Note: the PDK is modified. The flow below ran on ASAP7 with modified .lib files, in which the cells' delays, pin capacitances and power were randomly rescaled. The results are therefore not those of the original ASAP7. The other PDK files (.lef, .gds, wire RC) are unchanged.

**config.mk**
```make
export PLATFORM = asap7
export DESIGN_NAME = sht40_target
export DESIGN_NICKNAME = d
export VERILOG_FILES = /design/src/rtl/sht40_pkg.sv /design/src/rtl/sht_crc8.sv /design/src/rtl/sht40_target.sv
export SDC_FILE = /design/constraint.sdc
export NUM_CORES = 1
export LEC_CHECK = 0
export BC_NLDM_LIB_FILES = /design/modified/asap7sc7p5t_AO_RVT_FF_nldm_211120.lib /design/modified/asap7sc7p5t_INVBUF_RVT_FF_nldm_220122.lib /design/modified/asap7sc7p5t_OA_RVT_FF_nldm_211120.lib /design/modified/asap7sc7p5t_SIMPLE_RVT_FF_nldm_211120.lib /design/modified/asap7sc7p5t_SEQ_RVT_FF_nldm_220123.lib
export BUFFER_PORTS_ARGS = -buffer_cell BUFx2_ASAP7_75t_R
export CORE_MARGIN = 2
export CORE_UTILIZATION = 40
export CORNER = BC
export CTS_CLUSTER_DIAMETER = 20
export DETAILED_ROUTE_END_ITERATION = 6
export PLACE_DENSITY_LB_ADDON = 0.2
export SKIP_CTS_REPAIR_TIMING = 1
export SLEW_MARGIN = 25
export SYNTH_ARGS = -nofsm -noshare
export SYNTH_HDL_FRONTEND = slang
export SYNTH_SLANG_ARGS = --single-unit
```
**constraint.sdc**
```tcl
# times in ps, capacitances in fF
create_clock -name clk -period 225 [get_ports clk]
set_input_delay 11.25 -clock clk [delete_from_list [all_inputs] [get_ports clk]]
set_output_delay 11.25 -clock clk [all_outputs]
set_load 2 [all_outputs]
```
**src/rtl/sht40_pkg.sv**
```systemverilog
// Shared types and constants for the SHT40 I2C target emulation.
package sht40_pkg;

   localparam logic [6:0] DEF_TARGET_ADDR = 7'h44;
   localparam logic [7:0] DEF_CMD_MEASURE = 8'hFD;
   localparam logic [7:0] CRC_POLY        = 8'h31;
   localparam logic [7:0] CRC_INIT        = 8'hFF;
   localparam int         FRAME_BYTES     = 6;

   typedef enum logic [3:0] {
      IDLE     = 4'd0,
      ADDR     = 4'd1,
      ADDR_ACK = 4'd2,
      CMD      = 4'd3,
      CMD_ACK  = 4'd4,
      TX       = 4'd5,
      TX_ACK   = 4'd6,
      IGNORE   = 4'd7
   } state_t;

   typedef struct packed {
      logic [15:0] temp;
      logic [7:0]  temp_crc;
      logic [15:0] hum;
      logic [7:0]  hum_crc;
   } frame_t;

   function automatic logic [7:0] frame_byte(input frame_t f, input logic [2:0] i);
      case (i)
         3'd0:    return f.temp[15:8];
         3'd1:    return f.temp[7:0];
         3'd2:    return f.temp_crc;
         3'd3:    return f.hum[15:8];
         3'd4:    return f.hum[7:0];
         default: return f.hum_crc;
      endcase
   endfunction

endpackage

```
**src/rtl/sht_crc8.sv**
```systemverilog
// Sensirion CRC-8 over one 16-bit word: poly 0x31, init 0xFF, MSB-first, no final XOR.
module sht_crc8
   import sht40_pkg::*;
(
   input  logic [15:0] data,
   output logic [7:0]  crc
);

   always_comb begin
      logic [7:0] c;
      logic       fb;
      c  = CRC_INIT;
      fb = 1'b0;
      for (int i = 15; i >= 0; i--) begin
         fb = c[7] ^ data[i];
         c  = {c[6:0], 1'b0} ^ (fb ? CRC_POLY : 8'h00);
      end
      crc = c;
   end

endmodule

```
**src/rtl/sht40_target.sv**
```systemverilog
// I2C target emulating an SHT40: accepts the measure command, then serves a
// 6-byte {temp, crc, hum, crc} frame on reads once the measurement delay expires.
module sht40_target
   import sht40_pkg::*;
#(
   parameter logic [6:0]  TARGET_ADDR = DEF_TARGET_ADDR,
   parameter logic [7:0]  CMD_MEASURE = DEF_CMD_MEASURE,
   parameter int unsigned MEAS_CYCLES = 1000
) (
   input  logic        clk,
   input  logic        rst_n,
   input  logic        scl_in,
   input  logic        sda_in,
   output logic        sda_oe,
   input  logic [15:0] temp_word,
   input  logic [15:0] hum_word,
   output logic        cmd_strobe,
   output logic        busy,
   output logic [3:0]  state_out
);

   localparam int CNT_W = (MEAS_CYCLES < 2) ? 1 : $clog2(MEAS_CYCLES + 1);

   logic scl_s1, scl_s2, scl_d;
   logic sda_s1, sda_s2, sda_d;

   // Sync flops reset high so an idle bus produces no spurious edges.
   always_ff @(posedge clk) begin
      if (!rst_n) begin
         {scl_s1, scl_s2, scl_d} <= 3'b111;
         {sda_s1, sda_s2, sda_d} <= 3'b111;
      end else begin
         {scl_s1, scl_s2, scl_d} <= {scl_in, scl_s1, scl_s2};
         {sda_s1, sda_s2, sda_d} <= {sda_in, sda_s1, sda_s2};
      end
   end

   logic scl_rise, scl_fall, start_c, stop_c;
   assign scl_rise = scl_s2 & ~scl_d;
   assign scl_fall = ~scl_s2 & scl_d;
   assign start_c  = scl_s2 & scl_d & sda_d & ~sda_s2;
   assign stop_c   = scl_s2 & scl_d & ~sda_d & sda_s2;

   logic [7:0] temp_crc, hum_crc;
   sht_crc8 u_crc_temp (.data(temp_word), .crc(temp_crc));
   sht_crc8 u_crc_hum  (.data(hum_word),  .crc(hum_crc));

   state_t     state;
   logic [3:0] bit_cnt;
   logic [7:0] shift;
   logic [2:0] idx;
   logic [7:0] tx_byte;
   frame_t     frame;
   logic       data_valid;
   logic [CNT_W-1:0] busy_cnt;
   logic       addr_ok;

   assign busy      = (busy_cnt != '0);
   assign state_out = state;
   // Reads are only accepted once a frame exists and the measurement delay is over.
   assign addr_ok   = (shift[7:1] == TARGET_ADDR) && (!shift[0] || (data_valid && !busy));

   always_ff @(posedge clk) begin
      if (!rst_n)
         busy_cnt <= '0;
      else if (cmd_strobe)
         busy_cnt <= CNT_W'(MEAS_CYCLES);
      else if (busy_cnt != '0)
         busy_cnt <= busy_cnt - 1'b1;
   end

   always_ff @(posedge clk) begin
      if (!rst_n) begin
         state      <= IDLE;
         sda_oe     <= 1'b0;
         cmd_strobe <= 1'b0;
         bit_cnt    <= '0;
         shift      <= '0;
         idx        <= '0;
         tx_byte    <= '0;
         frame      <= '0;
         data_valid <= 1'b0;
      end else begin
         cmd_strobe <= 1'b0;
         if (start_c) begin
            state   <= ADDR;
            bit_cnt <= '0;
            idx     <= '0;
            sda_oe  <= 1'b0;
         end else if (stop_c) begin
            state  <= IDLE;
            sda_oe <= 1'b0;
         end else begin
            case (state)
               ADDR, CMD: begin
                  if (scl_rise) begin
                     shift   <= {shift[6:0], sda_s2};
                     bit_cnt <= bit_cnt + 4'd1;
                  end else if (scl_fall && bit_cnt == 4'd8) begin
                     if (state == ADDR) begin
                        if (addr_ok) begin
                           sda_oe <= 1'b1;
                           state  <= ADDR_ACK;
                        end else begin
                           state <= IGNORE;
                        end
                     end else if (shift == CMD_MEASURE) begin
                        sda_oe     <= 1'b1;
                        frame      <= {temp_word, temp_crc, hum_word, hum_crc};
                        data_valid <= 1'b1;
                        cmd_strobe <= 1'b1;
                        state      <= CMD_ACK;
                     end else begin
                        state <= IGNORE;
                     end
                  end
               end
               ADDR_ACK: begin
                  if (scl_fall) begin
                     bit_cnt <= '0;
                     if (shift[0]) begin
                        // Falling edge ending the ACK also presents the first data bit.
                        state   <= TX;
                        idx     <= '0;
                        tx_byte <= frame_byte(frame, 3'd0);
                        sda_oe  <= ~frame.temp[15];
                     end else begin
                        state  <= CMD;
                        sda_oe <= 1'b0;
                     end
                  end
               end
               CMD_ACK: begin
                  if (scl_fall) begin
                     sda_oe <= 1'b0;
                     state  <= IGNORE;
                  end
               end
               TX: begin
                  if (scl_rise) begin
                     bit_cnt <= bit_cnt + 4'd1;
                  end else if (scl_fall) begin
                     if (bit_cnt == 4'd8) begin
                        sda_oe <= 1'b0;
                        state  <= TX_ACK;
                     end else begin
                        sda_oe <= ~tx_byte[3'd7 - bit_cnt[2:0]];
                     end
                  end
               end
               TX_ACK: begin
                  if (scl_rise) begin
                     if (!sda_s2) begin
                        bit_cnt <= '0;
                        state   <= TX;
                        if (idx < 3'(FRAME_BYTES - 1)) begin
                           idx     <= idx + 3'd1;
                           tx_byte <= frame_byte(frame, idx + 3'd1);
                        end else begin
                           tx_byte <= 8'hFF;
                        end
                     end else begin
                        state <= IGNORE;
                     end
                  end
               end
               IDLE, IGNORE: ;
               default: state <= IDLE;
            endcase
         end
      end
   end

endmodule

```
**asap7_excerpts/config.mk**
```make
# Some lines of asap7/config.mk
# The design's config.mk overrides what is set with ?=.
export DONT_USE_CELLS          = *x1p*_ASAP7* *xp*_ASAP7*
export DONT_USE_CELLS          += SDF* ICG*
export IO_PLACER_H             ?= M4
export IO_PLACER_V             ?= M5
export PLACE_DENSITY ?= 0.60
export MIN_ROUTING_LAYER       ?= M2
export MIN_CLK_ROUTING_LAYER   ?= M4
export MAX_ROUTING_LAYER       ?= M7
```
**asap7_excerpts/tech.lef**
```lef
# Some lines of asap7/lef/asap7_tech_1x_201209.lef
LAYER M1
  TYPE ROUTING ;
  DIRECTION VERTICAL ;
  PITCH 0.036 ;
  WIDTH 0.018 ;
END M1
LAYER M2
  TYPE ROUTING ;
  DIRECTION HORIZONTAL ;
  WIDTH 0.018 ;
  PITCH 0.045 0.036 ;
END M2
LAYER M3
  TYPE ROUTING ;
  DIRECTION VERTICAL ;
  PITCH 0.036 ;
  WIDTH 0.018 ;
END M3
LAYER M4
  TYPE ROUTING ;
  DIRECTION HORIZONTAL ;
  PITCH 0.048 ;
  WIDTH 0.024 ;
END M4
LAYER M5
  TYPE ROUTING ;
  DIRECTION VERTICAL ;
  PITCH 0.048 ;
  WIDTH 0.024 ;
END M5
LAYER M6
  TYPE ROUTING ;
  DIRECTION HORIZONTAL ;
  PITCH 0.064 ;
  WIDTH 0.032 ;
END M6
LAYER M7
  TYPE ROUTING ;
  DIRECTION VERTICAL ;
  PITCH 0.064 ;
  WIDTH 0.032 ;
  TYPE ROUTING ;
  DIRECTION VERTICAL ;
END M7
# Some lines of asap7/lef/asap7sc7p5t_28_R_1x_220121a.lef
SITE asap7sc7p5t
  CLASS CORE ;
  SIZE 0.054 BY 0.270 ;
END asap7sc7p5t
```
**asap7_excerpts/setRC.tcl**
```tcl
# Some lines of asap7/setRC.tcl
# kohm/um and fF/um, for estimates until the routed wires are extracted.
set_layer_rc -layer M2 -resistance 4.62311E-02 -capacitance 1.84542E-01
set_layer_rc -layer M3 -resistance 3.63251E-02 -capacitance 1.53955E-01
set_layer_rc -layer M4 -resistance 2.03083E-02 -capacitance 1.89434E-01
set_layer_rc -layer M5 -resistance 1.93005E-02 -capacitance 1.71593E-01
set_layer_rc -layer M6 -resistance 1.18619E-02 -capacitance 1.76146E-01
set_layer_rc -layer M7 -resistance 1.25311E-02 -capacitance 1.47030E-01
set_wire_rc -signal -resistance 3.23151E-02 -capacitance 1.73323E-01
set_wire_rc -clock -resistance 5.13971E-02 -capacitance 1.44549E-01
```
**asap7_excerpts/modified/cells.lib**
```liberty
/* Modified .lib (not the original ASAP7 values) */
/* Excerpt of the modified library that the flow read. It holds, for a selection of cell families,
   the type with the most instances after synthesis of the first run. Some cells of the worst setup
   path after synthesis of the first run are included. Delay tables are given for some arcs of that
   path, cut to the rows and columns near its slews and loads. Of an arc's conditions, only those
   that set its delay on the path are kept. Further tables are examples, with their first few index
   points only. Units and nominal conditions, the same in each file, are given once. Other cells,
   attributes and tables are omitted. */
/* /design/modified/asap7sc7p5t_AO_RVT_FF_nldm_211120.lib (modified) */
library (asap7sc7p5t_AO_RVT_FF_nldm_211120) {
  delay_model : table_lookup;
  capacitive_load_unit (1,ff);
  leakage_power_unit : "1pW";
  time_unit : "1ps";
  voltage_unit : "1V";
  nom_voltage : 0.77;
  lu_table_template (delay_template_7x7_x1) {
    variable_1 : input_net_transition;
    variable_2 : total_output_net_capacitance;
  }
  cell (AO21x1_ASAP7_75t_R) {
    area : 0.08748;
    leakage_power () {
      value : 86.936;
    }
    pin (Y) {
      direction : output;
      function : "(A1 * A2) + (B)";
      max_capacitance : 46.08;
    }
    pin (A1) {
      direction : input;
      capacitance : 0.694409;
    }
    pin (A2) {
      direction : input;
      capacitance : 0.710274;
    }
    pin (B) {
      direction : input;
      capacitance : 0.710599;
    }
  }
  cell (AO32x1_ASAP7_75t_R) {
    area : 0.11664;
    pin (Y) {
      direction : output;
      function : "(A1 * A2 * A3) + (B1 * B2)";
      max_capacitance : 46.08;
      timing () {
        related_pin : "A2";
        timing_sense : positive_unate;
        timing_type : combinational;
        when : "(A1 * A3 * B1 * !B2)";
        cell_fall (delay_template_7x7_x1) {
          index_1 ("5, 10");
          index_2 ("1.44, 2.88");
          values ( \
            "22.9083, 27.0322", \
            "24.0774, 28.2078" \
          );
        }
      }
    }
    pin (A1) {
      direction : input;
      capacitance : 0.622645;
    }
    pin (A2) {
      direction : input;
      capacitance : 0.526105;
    }
    pin (A3) {
      direction : input;
      capacitance : 0.579542;
    }
    pin (B1) {
      direction : input;
      capacitance : 0.544218;
    }
    pin (B2) {
      direction : input;
      capacitance : 0.49626;
    }
  }
  cell (AOI211x1_ASAP7_75t_R) {
    area : 0.17496;
    pin (Y) {
      direction : output;
      function : "(!A1 * !B * !C) + (!A2 * !B * !C)";
      max_capacitance : 46.08;
      timing () {
        related_pin : "C";
        timing_sense : negative_unate;
        timing_type : combinational;
        when : "(!A1 * A2 * !B)";
        cell_rise (delay_template_7x7_x1) {
          index_1 ("5, 10, 20");
          index_2 ("5.76, 11.52");
          values ( \
            "28.2051, 50.1645", \
            "29.6116, 51.5969", \
            "32.4746, 54.5212" \
          );
        }
      }
    }
    pin (A1) {
      direction : input;
      capacitance : 1.02566;
    }
    pin (A2) {
      direction : input;
      capacitance : 1.11664;
    }
    pin (B) {
      direction : input;
      capacitance : 1.09208;
    }
    pin (C) {
      direction : input;
      capacitance : 1.18684;
    }
  }
}
/* /design/modified/asap7sc7p5t_INVBUF_RVT_FF_nldm_220122.lib (modified) */
library (asap7sc7p5t_INVBUF_RVT_FF_nldm_211120) {
  lu_table_template (delay_template_7x7_x1) {
    variable_1 : input_net_transition;
    variable_2 : total_output_net_capacitance;
  }
  cell (BUFx2_ASAP7_75t_R) {
    area : 0.0729;
    leakage_power () {
      value : 88.7182;
    }
    pin (Y) {
      direction : output;
      function : "A";
      max_capacitance : 92.16;
      timing () {
        related_pin : "A";
        timing_sense : positive_unate;
        timing_type : combinational;
        cell_rise (delay_template_7x7_x1) {
          index_1 ("5, 10");
          index_2 ("1.44, 2.88, 5.76");
          values ( \
            "14.1163, 16.6604, 21.1716", \
            "15.8125, 18.3501, 22.8641" \
          );
        }
      }
    }
    pin (A) {
      direction : input;
      capacitance : 0.69245;
    }
  }
  cell (INVx1_ASAP7_75t_R) {
    area : 0.04374;
    leakage_power () {
      value : 41.0964;
    }
    pin (Y) {
      direction : output;
      function : "!A";
      max_capacitance : 46.08;
      timing () {
        related_pin : "A";
        timing_sense : negative_unate;
        timing_type : combinational;
        cell_fall (delay_template_7x7_x1) {
          index_1 ("20, 40, 80");
          index_2 ("0.72, 1.44, 2.88, 5.76");
          values ( \
            "6.77167, 9.24578, 13.0666, 19.3368", \
            "8.50943, 11.8452, 17.0118, 24.7974", \
            "10.5616, 15.0377, 21.8591, 32.4205" \
          );
        }
      }
    }
    pin (A) {
      direction : input;
      capacitance : 0.670042;
    }
  }
}
/* /design/modified/asap7sc7p5t_OA_RVT_FF_nldm_211120.lib (modified) */
library (asap7sc7p5t_OA_RVT_FF_nldm_211120) {
  lu_table_template (delay_template_7x7_x1) {
    variable_1 : input_net_transition;
    variable_2 : total_output_net_capacitance;
  }
  power_lut_template (power_template_7x7_x1) {
    variable_1 : input_transition_time;
    variable_2 : total_output_net_capacitance;
  }
  cell (OA211x2_ASAP7_75t_R) {
    area : 0.11664;
    leakage_power () {
      value : 123.054;
    }
    pin (Y) {
      direction : output;
      function : "(A1 * B * C) + (A2 * B * C)";
      max_capacitance : 92.16;
      internal_power () {
        related_pin : "C";
        when : "(!A1 * A2 * B)";
        rise_power (power_template_7x7_x1) {
          index_1 ("5, 10, 20");
          index_2 ("1.44, 2.88, 5.76");
          values ( \
            "0.365225, 0.374773, 0.389468", \
            "0.361838, 0.371063, 0.385885", \
            "0.357634, 0.365428, 0.369973" \
          );
        }
      }
    }
    pin (A1) {
      direction : input;
      capacitance : 0.568224;
    }
    pin (A2) {
      direction : input;
      capacitance : 0.59894;
    }
    pin (B) {
      direction : input;
      capacitance : 0.458868;
    }
    pin (C) {
      direction : input;
      capacitance : 0.469624;
    }
  }
  cell (OA21x2_ASAP7_75t_R) {
    area : 0.10206;
    pin (Y) {
      direction : output;
      function : "(A1 * B) + (A2 * B)";
      max_capacitance : 92.16;
      timing () {
        related_pin : "A2";
        timing_sense : positive_unate;
        timing_type : combinational;
        cell_rise (delay_template_7x7_x1) {
          index_1 ("5, 10, 20, 40");
          index_2 ("1.44, 2.88, 5.76");
          values ( \
            "13.0843, 15.2682, 19.0272", \
            "14.2696, 16.4532, 20.208", \
            "16.6142, 18.792, 22.5486", \
            "19.8218, 22.0565, 25.8719" \
          );
        }
      }
    }
    pin (A1) {
      direction : input;
      capacitance : 0.649275;
    }
    pin (A2) {
      direction : input;
      capacitance : 0.680915;
    }
    pin (B) {
      direction : input;
      capacitance : 0.668137;
    }
  }
}
/* /design/modified/asap7sc7p5t_SIMPLE_RVT_FF_nldm_211120.lib (modified) */
library (asap7sc7p5t_SIMPLE_RVT_FF_nldm_250407) {
  lu_table_template (delay_template_7x7) {
    variable_1 : input_net_transition;
    variable_2 : total_output_net_capacitance;
  }
  power_lut_template (power_template_7x7) {
    variable_1 : input_transition_time;
    variable_2 : total_output_net_capacitance;
  }
  cell (AND3x1_ASAP7_75t_R) {
    area : 0.08748;
    cell_leakage_power : 86.4063;
    leakage_power () {
      value : 86.4063;
    }
    pin (Y) {
      direction : output;
      function : "(A * B * C)";
      max_capacitance : 46.08;
    }
    pin (A) {
      direction : input;
      capacitance : 0.97345;
    }
    pin (B) {
      direction : input;
      capacitance : 0.912546;
    }
    pin (C) {
      direction : input;
      capacitance : 0.961671;
    }
  }
  cell (AND4x1_ASAP7_75t_R) {
    area : 0.10206;
    pin (Y) {
      direction : output;
      function : "(A * B * C * D)";
      max_capacitance : 46.08;
      timing () {
        related_pin : "C";
        timing_sense : positive_unate;
        timing_type : combinational;
        cell_rise (delay_template_7x7) {
          index_1 ("80, 160");
          index_2 ("1.44, 2.88, 5.76");
          values ( \
            "34.3993, 39.7632, 48.9712", \
            "40.2017, 45.74, 55.0989" \
          );
        }
      }
    }
    pin (A) {
      direction : input;
      capacitance : 0.979809;
    }
    pin (B) {
      direction : input;
      capacitance : 0.91465;
    }
    pin (C) {
      direction : input;
      capacitance : 0.912045;
    }
    pin (D) {
      direction : input;
      capacitance : 0.938783;
    }
  }
  cell (NAND2x1_ASAP7_75t_R) {
    area : 0.08748;
    cell_leakage_power : 93.4692;
    leakage_power () {
      value : 93.4692;
    }
    pin (Y) {
      direction : output;
      function : "(!A) + (!B)";
      max_capacitance : 46.08;
      timing () {
        related_pin : "A";
        timing_sense : negative_unate;
        timing_type : combinational;
        cell_rise (delay_template_7x7) {
          index_1 ("5, 10, 20");
          index_2 ("0.72, 1.44, 2.88");
          values ( \
            "9.53858, 12.0014, 16.7886", \
            "11.5546, 14.0321, 18.852", \
            "15.122, 18.0698, 23.0797" \
          );
        }
      }
    }
    pin (A) {
      direction : input;
      capacitance : 1.0574;
    }
    pin (B) {
      direction : input;
      capacitance : 1.05894;
    }
  }
  cell (NOR2x1_ASAP7_75t_R) {
    area : 0.08748;
    cell_leakage_power : 71.103;
    leakage_power () {
      value : 71.103;
    }
    pin (Y) {
      direction : output;
      function : "(!A * !B)";
      max_capacitance : 46.08;
      timing () {
        related_pin : "A";
        timing_sense : negative_unate;
        timing_type : combinational;
        cell_rise (delay_template_7x7) {
          index_1 ("5, 10, 20");
          index_2 ("0.72, 1.44, 2.88");
          values ( \
            "4.87375, 6.23068, 8.88466", \
            "5.74918, 7.14942, 9.81667", \
            "6.87701, 8.54648, 11.5102" \
          );
        }
      }
    }
    pin (A) {
      direction : input;
      capacitance : 1.20928;
    }
    pin (B) {
      direction : input;
      capacitance : 1.22565;
    }
  }
  cell (OR3x1_ASAP7_75t_R) {
    area : 0.08748;
    cell_leakage_power : 74.2628;
    leakage_power () {
      value : 74.2628;
    }
    pin (Y) {
      direction : output;
      function : "(A) + (B) + (C)";
      max_capacitance : 46.08;
    }
    pin (A) {
      direction : input;
      capacitance : 0.719065;
    }
    pin (B) {
      direction : input;
      capacitance : 0.674506;
    }
    pin (C) {
      direction : input;
      capacitance : 0.710895;
    }
  }
  cell (OR4x1_ASAP7_75t_R) {
    area : 0.10206;
    pin (Y) {
      direction : output;
      function : "(A) + (B) + (C) + (D)";
      max_capacitance : 46.08;
      timing () {
        related_pin : "D";
        timing_sense : positive_unate;
        timing_type : combinational;
        cell_fall (delay_template_7x7) {
          index_1 ("10, 20, 40");
          index_2 ("0.72, 1.44");
          values ( \
            "28.3742, 31.4798", \
            "30.0009, 33.1151", \
            "32.5676, 35.7479" \
          );
        }
      }
    }
    pin (A) {
      direction : input;
      capacitance : 0.722623;
    }
    pin (B) {
      direction : input;
      capacitance : 0.67501;
    }
    pin (C) {
      direction : input;
      capacitance : 0.673567;
    }
    pin (D) {
      direction : input;
      capacitance : 0.693487;
    }
  }
  cell (TIELOx1_ASAP7_75t_R) {
    area : 0.04374;
    cell_leakage_power : 1.88943;
    leakage_power () {
      value : 1.88943;
    }
    pin (L) {
      direction : output;
      function : "0";
    }
  }
  cell (XNOR2x2_ASAP7_75t_R) {
    area : 0.16038;
    cell_leakage_power : 158.996;
    leakage_power () {
      value : 158.996;
    }
    pin (Y) {
      direction : output;
      function : "(A * B) + (!A * !B)";
      max_capacitance : 92.16;
      timing () {
        related_pin : "A";
        timing_sense : non_unate;
        timing_type : combinational;
        cell_rise (delay_template_7x7) {
          index_1 ("5, 10");
          index_2 ("1.44, 2.88");
          values ( \
            "19.4912, 21.6225", \
            "20.5773, 22.7137" \
          );
        }
      }
      internal_power () {
        related_pin : "B";
        rise_power (power_template_7x7) {
          index_1 ("5, 10");
          index_2 ("1.44, 2.88");
          values ( \
            "1.19157, 1.21038", \
            "1.18019, 1.19787" \
          );
        }
      }
    }
    pin (A) {
      direction : input;
      capacitance : 1.42856;
    }
    pin (B) {
      direction : input;
      capacitance : 1.33893;
    }
  }
}
/* /design/modified/asap7sc7p5t_SEQ_RVT_FF_nldm_220123.lib (modified) */
library (asap7sc7p5t_SEQ_RVT_FF_nldm_220123) {
  lu_table_template (delay_template_7x7) {
    variable_1 : input_net_transition;
    variable_2 : total_output_net_capacitance;
  }
  power_lut_template (passive_power_template_7x1) {
    variable_1 : input_transition_time;
  }
  cell (DFFHQNx1_ASAP7_75t_R) {
    area : 0.2916;
    leakage_power () {
      value : 140.149;
    }
    pin (QN) {
      direction : output;
      function : "IQN";
      max_capacitance : 46.08;
      timing () {
        related_pin : "CLK";
        timing_sense : non_unate;
        timing_type : rising_edge;
        cell_rise (delay_template_7x7) {
          index_1 ("5, 10");
          index_2 ("2.88, 5.76");
          values ( \
            "27.6464, 33.5722", \
            "28.6469, 34.586" \
          );
        }
      }
    }
    pin (CLK) {
      direction : input;
      capacitance : 0.730814;
      internal_power () {
        when : "(!D * !QN)";
        fall_power (passive_power_template_7x1) {
          index_1 ("5, 10");
          values ( \
            "0.795632, 0.78921" \
          );
        }
      }
    }
    pin (D) {
      direction : input;
      capacitance : 0.86989;
    }
    ff (IQN,IQNN) {
      clocked_on : "CLK";
      next_state : "!D";
    }
  }
}
```
# results with the modified .lib
# Cells and area after synthesis of the first run, for the excerpt's cell types
# synth_cell_usage
cell_type	n	total_area_um2
DFFHQNx1	93	27.119
NAND2x1	85	7.436
OA211x2	71	8.281
XNOR2x2	58	9.302
INVx1	42	1.837
BUFx2	27	1.968
AO21x1	21	1.837
OA21x2	17	1.735
AND3x1	16	1.400
OR3x1	16	1.400
NOR2x1	13	1.137
AND4x1	12	1.225
OR4x1	10	1.021
AO32x1	8	0.933
AOI211x1	2	0.350
TIELOx1	1	0.044
types not in the excerpt (18)	80	9.739
all cells	572	76.764

# Worst setup path after synthesis of the first run, arc by arc
# Ideal clock, no wire load.
# synth_launch
path_type	register -> register
launch_clock_arrival_ps	0.0
# synth_arcs
cell_type	arc	edge_in_out	input_slew_ps	fanout	load_fF	arc_delay_ps
DFFHQNx1	CLK->QN	rise->rise	0.0	4	3.87	28.7
INVx1	A->Y	rise->fall	20.4	4	2.81	13.0
OR4x1	D->Y	fall->fall	16.4	1	0.52	28.6
AO32x1	A2->Y	fall->fall	9.7	2	2.57	27.3
AOI211x1	C->Y	fall->rise	17.5	9	9.40	45.7
AND4x1	C->Y	rise->rise	87.3	3	2.53	39.0
AND4x1	D->Y	rise->rise	23.7	1	0.68	24.9
OA21x2	A2->Y	rise->rise	11.2	1	0.87	13.7
# synth_capture
arrival_time_ps	220.7
required_ps	215.2
setup_slack_ps	-5.5

# results with the modified .lib
==> results of run 1 <==
==> Yosys cell counts, types with 3 or more instances <==
master     n  share of area [%]
AOI21x1   10                1.5
OR3x1     16                1.8
AND4x1    12                1.6
OAI21x1    3               0.46
BUFx3      4               0.46
OR2x2      5               0.57
XNOR2x2   58                 12
DFFHQNx1  93                 35
AND3x1    16                1.8
OR4x1     10                1.3
AO32x1     8                1.2
OA21x2    17                2.3
OA211x2   71                 11
AO21x1    21                2.4
NOR2x1    13                1.5
INVx1     42                2.4
NAND2x1   85                9.7
OA22x2    13                2.5
BUFx2     27                2.6
XOR2x2    15                3.1
AND2x2    14                1.6
==> how the worst max path moves through the flow <==
| stage | endpoint | depth (start not counted) |
|---|---|---|
| floorplan | idx[2] | 8 |
| global placement | frame[0] | 6 |
| detailed placement | frame[0] | 6 |
| CTS | frame[0] | 6 |
| global route | frame[0] | 6 |
| finish | frame[0] | 6 |
==> kinds of logic after synthesis <==
family,after synthesis,synth area share (%)
and+or+nand+nor,178,21.0
AOI/OAI and AO/OA,149,22.3
DFF,93,35.3
buffers and inverters,78,6.06
xor gates and xnor gates,73,15.3
other,1,0.0570
==> critical path, cell delays in order (launching register included) <==
cell      delay [ps]
DFFHQNx1          27
OR5x1             34
OR4x1             36
OR3x2             41
BUFx3             26
AOI21x1           11
AND5x1            34
==> area by class of cell <==
class                           count  share of cell area [%]
Clock buffer                       13                    1.67
Tie cell                            1                  0.0486
Timing Repair Buffer              141                    12.1
Sequential cell                    93                    30.1
Tap cell                          100                    3.24
Multi-Input combinational cell    401                    50.1
Clock inverter                      3                   0.292
Inverter                           45                    2.35
==> registers in the layout, indices dropped and copies added (netlist names), 3 cells and up <==
name       count
bit_cnt        4
shift          8
frame         48
busy_cnt      10
tx_byte        8
idx            3
state_out      3
==> power groups by stage <==
stage	sequential [mW]	combinational (mW)	clock (mW)
3_3_place_gp	0.771	0.629	0
4_1_cts	0.744	0.634	0.471
5_1_grt	0.745	0.684	0.487
6_report	0.744	0.665	0.467
2_1_floorplan	0.769	0.560	0
3_5_place_dp	0.771	0.633	0
==> layer usage <==
| metal | up-vias | part of all wire, % | wire, um |
|---|---|---|---|
| M1 | 2230 | - | - |
| M2 | 3091 | 43 | 697 |
| M3 | 228 | 48 | 780 |
| M4 | 40 | 6.1 | 100 |
| M5 | 0 | 3.2 | 52 |
| M6 | 0 | 0 | 0 |
| M7 | - | 0 | 0 |
==> per-stage QoR <==
| step | util, % | instances |
|---|---|---|
| finish | 48.4 | 797 |
| global route | 48.4 | 797 |
| CTS | 45.5 | 724 |
| detailed placement | 44.6 | 708 |
| global placement | 44.6 | 708 |
| floorplan | - | 572 |
==> Implementation_results.wiki, run 1 <==
{| class="wikitable"
! Metric !! Value
|-
| Result of the run || finished, final reports clean
|-
| Number of design rule violations left after detail routing || 0
|-
| Clock edge transition at the registers on the reported setup and hold paths || 28 ps
|-
| Critical Path Sink Type || register
|-
| Worst Slack Setup Final || 4.84 ps
|-
| Final setup violation count || 0
|-
| Comb pwr share || 35.5%
|-
| Core area || 186 sq um
|-
| Most used cells in the layout excluding fill and tap cells || BUFx2 (113), DFFHQNx1 (92), NAND2x1 (85)
|-
| GR Util M3 || 11.0%
|-
| Flop and latch count out of synthesis || 93
|-
| Vias per cell || 7.01
|-
| Launch point of the critical path || shift[4]
|-
| Count of input and output buffers || 41
|-
| Row count || 50
|-
| Required time worst endpoint || 276 ps
|-
| Post-Synthesis Net Count || 608
|-
| Number of buffers added by the clock tree synthesis step || 9
|-
| Switch Pwr || 0.591 mW
|-
| Multi-input combinational cell area || 45.1 sq um
|-
| R2R Path Start || shift[4]
|-
| Worst slew margin relative to its limit || 67.6%
|-
| Time the final worst path needs with I/O delays and setup || 220 ps
|-
| Max Cap Violations || 0
|-
| Proportion of total power due to net switching || 31.5%
|-
| Remaining antenna violation count || 0
|-
| Worst hold path cell count || 4
|-
| Top Ports || 43
|-
| Worst reg-to-reg setup slack || 5 ps
|-
| Depth of the worst register-to-register path || 6
|-
| Global placer's final weighted congestion || 0.563
|-
| Hold/Removal Path Class || primary input to register
|-
| Routed wire per std cell || 2.05 um
|-
| Power density of the placed cells || 20800 nW/um^2
|-
| Maximum frequency from static timing analysis || 4.54 GHz
|-
| Hold Path Sink || frame[35]
|-
| Ratio of cells with drive above 1 in the final layout || 51.9%
|-
| Fraction of the yosys area taken by sequential cells || 35.3%
|-
| Category of the critical setup timing path || register to register
|-
| Clock tree buffer depth || 2
|-
| Sequential group share of total power || 39.6%
|-
| Pre-CTS WS || 3.46 ps
|-
| First drt pass iteration count || 4
|-
| Arrival time reported for the critical path endpoint || 271 ps
|-
| Pin count of the biggest net entering global routing || 53
|-
| Vias post-DR || 5589
|-
| Wire length of the first global-routing pass || 2430 um
|-
| Number of nets at the end of the flow || 728
|-
| Final critical-path share of the clock period || 97.8%
|-
| M4 track demand over resource in global routing || 1.40%
|-
| Final hold viol count || 0
|-
| Signed area change from the synthesized netlist to the final layout || 17.2%
|-
| Number of warnings reported in the yosys synthesis log || 1
|-
| Setup repair after global routing missed its margin || no
|-
| Worst-case vdd ir drop || 6.35 mV
|-
| Average footprint of a synthesized cell || 0.134 sq um
|-
| GRT Residual Overflow || 0
|-
| Pins Over Slew Limit || 0
|-
| Die outline height || 17.9 um
|-
| Total Negative Setup Slacks || 0 ps
|-
| Most common cell after layout, fill and taps aside || BUFx2
|-
| Leading register cell type out of synthesis || DFFHQNx1
|-
| Post-layout power || 1.88 mW
|-
| Layer with the highest usage after global routing || M2
|-
| Final Cell Area || 90.0 sq um
|-
| Critical path fanouts, max || 6
|-
| Root Buffer Master || BUFx4
|-
| Worst Max-Slew Pin Slew || 104 ps
|-
| Total standard cell area after synthesis || 76.8 sq um
|-
| Initial Util || 41.3%
|-
| Final HPWL from detailed placement || 1190 um
|-
| Register area || 27.1 sq um
|-
| Number of cells produced by synthesis || 572
|-
| Endpoint of the worst register-to-register path || frame[0]
|-
| Number of distinct library cells after synthesis || 34
|-
| Final-layout worst hold slack || 3.51 ps
|-
| Num Clock Sinks || 93
|-
| Initial DRC Count || 113
|-
| Die boundary width || 17.9 um
|-
| Layout filler cell count || 914
|-
| Async S/R FF share, synth || 0%
|-
| Source-to-sink clock delay at the later pin of the worst-skew pair || 59 ps
|-
| Overall die area || 319 sq um
|-
| Clock network fraction of design power || 24.9%
|-
| Final clock skew || 4.62 ps
|-
| Ant. Diodes || 0
|-
| Placed inst area || 82.9 sq um
|-
| M2 Usage GRT || 14.1%
|-
| Leakage dissipation || 68.3 nW
|-
| Number of levels in the clock H-tree || 3
|-
| GR Util All Layers || 5.85%
|-
| Start point of the worst min-delay path || temp_word[3]
|-
| CTS tree || done
|-
| Startpoint kind of the worst setup timing path || register
|-
| Overall routed net length || 1630 um
|-
| Cell internal pwr || 1.28 mW
|-
| Number of global-route vias before repair || 4846
|}
(Power assumes the default switching activity.)
==> inputs of run 2 (changes only) <==
--- a/config.mk
+++ b/config.mk
@@ -12,6 +12,7 @@
 export CORNER = BC
 export CTS_CLUSTER_DIAMETER = 20
 export DETAILED_ROUTE_END_ITERATION = 6
+export GPL_TIMING_DRIVEN = 0
 export PLACE_DENSITY_LB_ADDON = 0.2
 export SKIP_CTS_REPAIR_TIMING = 1
 export SLEW_MARGIN = 25
# results with the modified .lib
==> run 2 against run 1 <==
  * The flow now finishes with violations (setup timing)
  * Cell count up 2.3%
  * Non-clock buffer count increased by 19
  * Register-to-register slack worse by 8 ps
  * Global-route usage increased by 0.35 points
==> Implementation_results.wiki, run 2 (synthesis results as in run 1) <==
{| class="wikitable"
! Metric !! Value
|-
| Reg with most FFs || frame
|-
| GRT Residual Overflow || 0
|-
| Row count || 50
|-
| Final clock skew || 5.18 ps
|-
| Critical path fanouts, max || 8
|-
| Final HPWL from detailed placement || 1310 um
|-
| Initial DRC Count || 181
|-
| Largest registers ranked by flip-flop count || frame: 48 flops, busy_cnt: 10 flops
|-
| Die outline height || 17.9 um
|-
| Clock edge transition at the registers on the reported setup and hold paths || 29 ps
|-
| Clock tree buffer depth || 2
|-
| Setup repair after global routing missed its margin || yes
|-
| Top Ports || 43
|-
| Overall die area || 319 sq um
|-
| Final setup violation count || 1
|-
| Vias post-DR || 5731
|-
| Worst-case vdd ir drop || 6.79 mV
|-
| First drt pass iteration count || 6
|-
| Result of the run || finished with violations
|-
| Flip-flop count of the largest register, all copies and words added || 48
|-
| Most used cells in the layout excluding fill and tap cells || BUFx2 (134), DFFHQNx1 (91), NAND2x1 (85)
|-
| GR Util All Layers || 6.20%
|-
| Pin count of the biggest net entering global routing || 16
|-
| Worst Slack Setup Final || -3.04 ps
|-
| Pins Over Slew Limit || 0
|-
| Post-layout power || 1.96 mW
|-
| Initial Util || 41.3%
|-
| Remaining antenna violation count || 0
|-
| Count of input and output buffers || 40
|-
| Time the final worst path needs with I/O delays and setup || 228 ps
|-
| Die boundary width || 17.9 um
|-
| Leakage dissipation || 71.6 nW
|-
| Number of nets at the end of the flow || 746
|-
| Core area || 186 sq um
|-
| Number of global-route vias before repair || 4847
|-
| Overall routed net length || 1720 um
|-
| Category of the critical setup timing path || register to register
|-
| Wire length of the first global-routing pass || 2540 um
|-
| Power density of the placed cells || 21200 nW/um^2
|-
| Number of levels in the clock H-tree || 3
|-
| Maximum frequency from static timing analysis || 4.39 GHz
|-
| Hold/Removal Path Class || primary input to register
|-
| Failing checks || setup timing
|-
| CTS tree || done
|-
| Startpoint kind of the worst setup timing path || register
|-
| Num Clock Sinks || 93
|-
| Critical Path Sink Type || register
|-
| Ant. Diodes || 0
|-
| Root Buffer Master || BUFx4
|-
| Signed area change from the synthesized netlist to the final layout || 20.4%
|-
| Arrival time reported for the critical path endpoint || 284 ps
|-
| Number of design rule violations left after detail routing || 0
|-
| Layout filler cell count || 917
|-
| Register area || 27.1 sq um
|-
| Multi-input combinational cell area || 45.0 sq um
|-
| Final-layout worst hold slack || 3.38 ps
|-
| Vias per cell || 7.03
|-
| Global placer's final weighted congestion || 0.587
|-
| Routed wire per std cell || 2.11 um
|-
| Most common cell after layout, fill and taps aside || BUFx2
|-
| Worst Max-Slew Pin Slew || 55.9 ps
|-
| Final critical-path share of the clock period || 101%
|-
| Core utilization of the finished layout || 49.7%
|-
| Final hold viol count || 0
|-
| Max Cap Violations || 0
|-
| Source-to-sink clock delay at the later pin of the worst-skew pair || 59 ps
|-
| Number of buffers added by the clock tree synthesis step || 9
|-
| Total Negative Setup Slacks || -3.04 ps
|-
| Required time worst endpoint || 281 ps
|-
| Worst slew margin relative to its limit || 82.5%
|-
| Ratio of cells with drive above 1 in the final layout || 53.4%
|}
[run 2: metal layers]
layer | GRT usage (%) | wire length [um] | up-vias
M6 | 0 | 2 | 0
M4 | 2.08 | 152 | 48
M2 | 14.4 | 685 | 3119
M7 | 0 | 0 | -
M3 | 12.1 | 831 | 298
M5 | 1.65 | 50 | 2
M1 | - | - | 2264
[run 2: cell type report]
class,instances,area share (%)
tie cells,1,0.0473
multi-input cells,400,48.7
flip-flops and latches,93,29.4
inverters,45,2.29
clock inverters,3,0.552
plain buffers,31,3.15
repair buffers,129,10.6
well taps,100,3.15
clock buffers,13,2.14
[run 2: per-stage QoR]
step | setup slack (ps) | cells | instance area, sq um
after global routing | -4.73 | 815 | 92.5
after CTS | -18.5 | 728 | 85.2
after global placement | -16.9 | 712 | 82.7
final | -3.04 | 815 | 92.5
after floorplan | -2.74 | 572 | 76.9
after detailed placement | -17.1 | 712 | 82.7
[run 2: path summary, 6_finish.rpt]
check	cells after the start	from	slack, ps	end
worst max-delay path	7	shift[2]	-3	frame[0]
worst min-delay path	4	hum_word[7]	3	frame[15]
worst max register to register	7	shift[2]	-3	frame[0]
worst min register to register	1	sda_s1	25	sda_s2
[run 2: critical path, cell delays in order (launching register included)]
cell and delay [ps]:
DFFHQNx1 32, OR5x1 34, OR4x1 35, OR3x2 34, BUFx6f 23, BUFx6f 19
OR4x1 25, AND5x1 21
[run 2: where the power goes]
| group | total, mW | switching (mW) | internal [mW] |
|---|---|---|---|
| clock | 0.553 | 0.291 | 0.261 |
| combinational | 0.661 | 0.281 | 0.380 |
| sequential | 0.744 | 0.0273 | 0.717 |
| total | 1.96 | 0.599 | 1.36 |
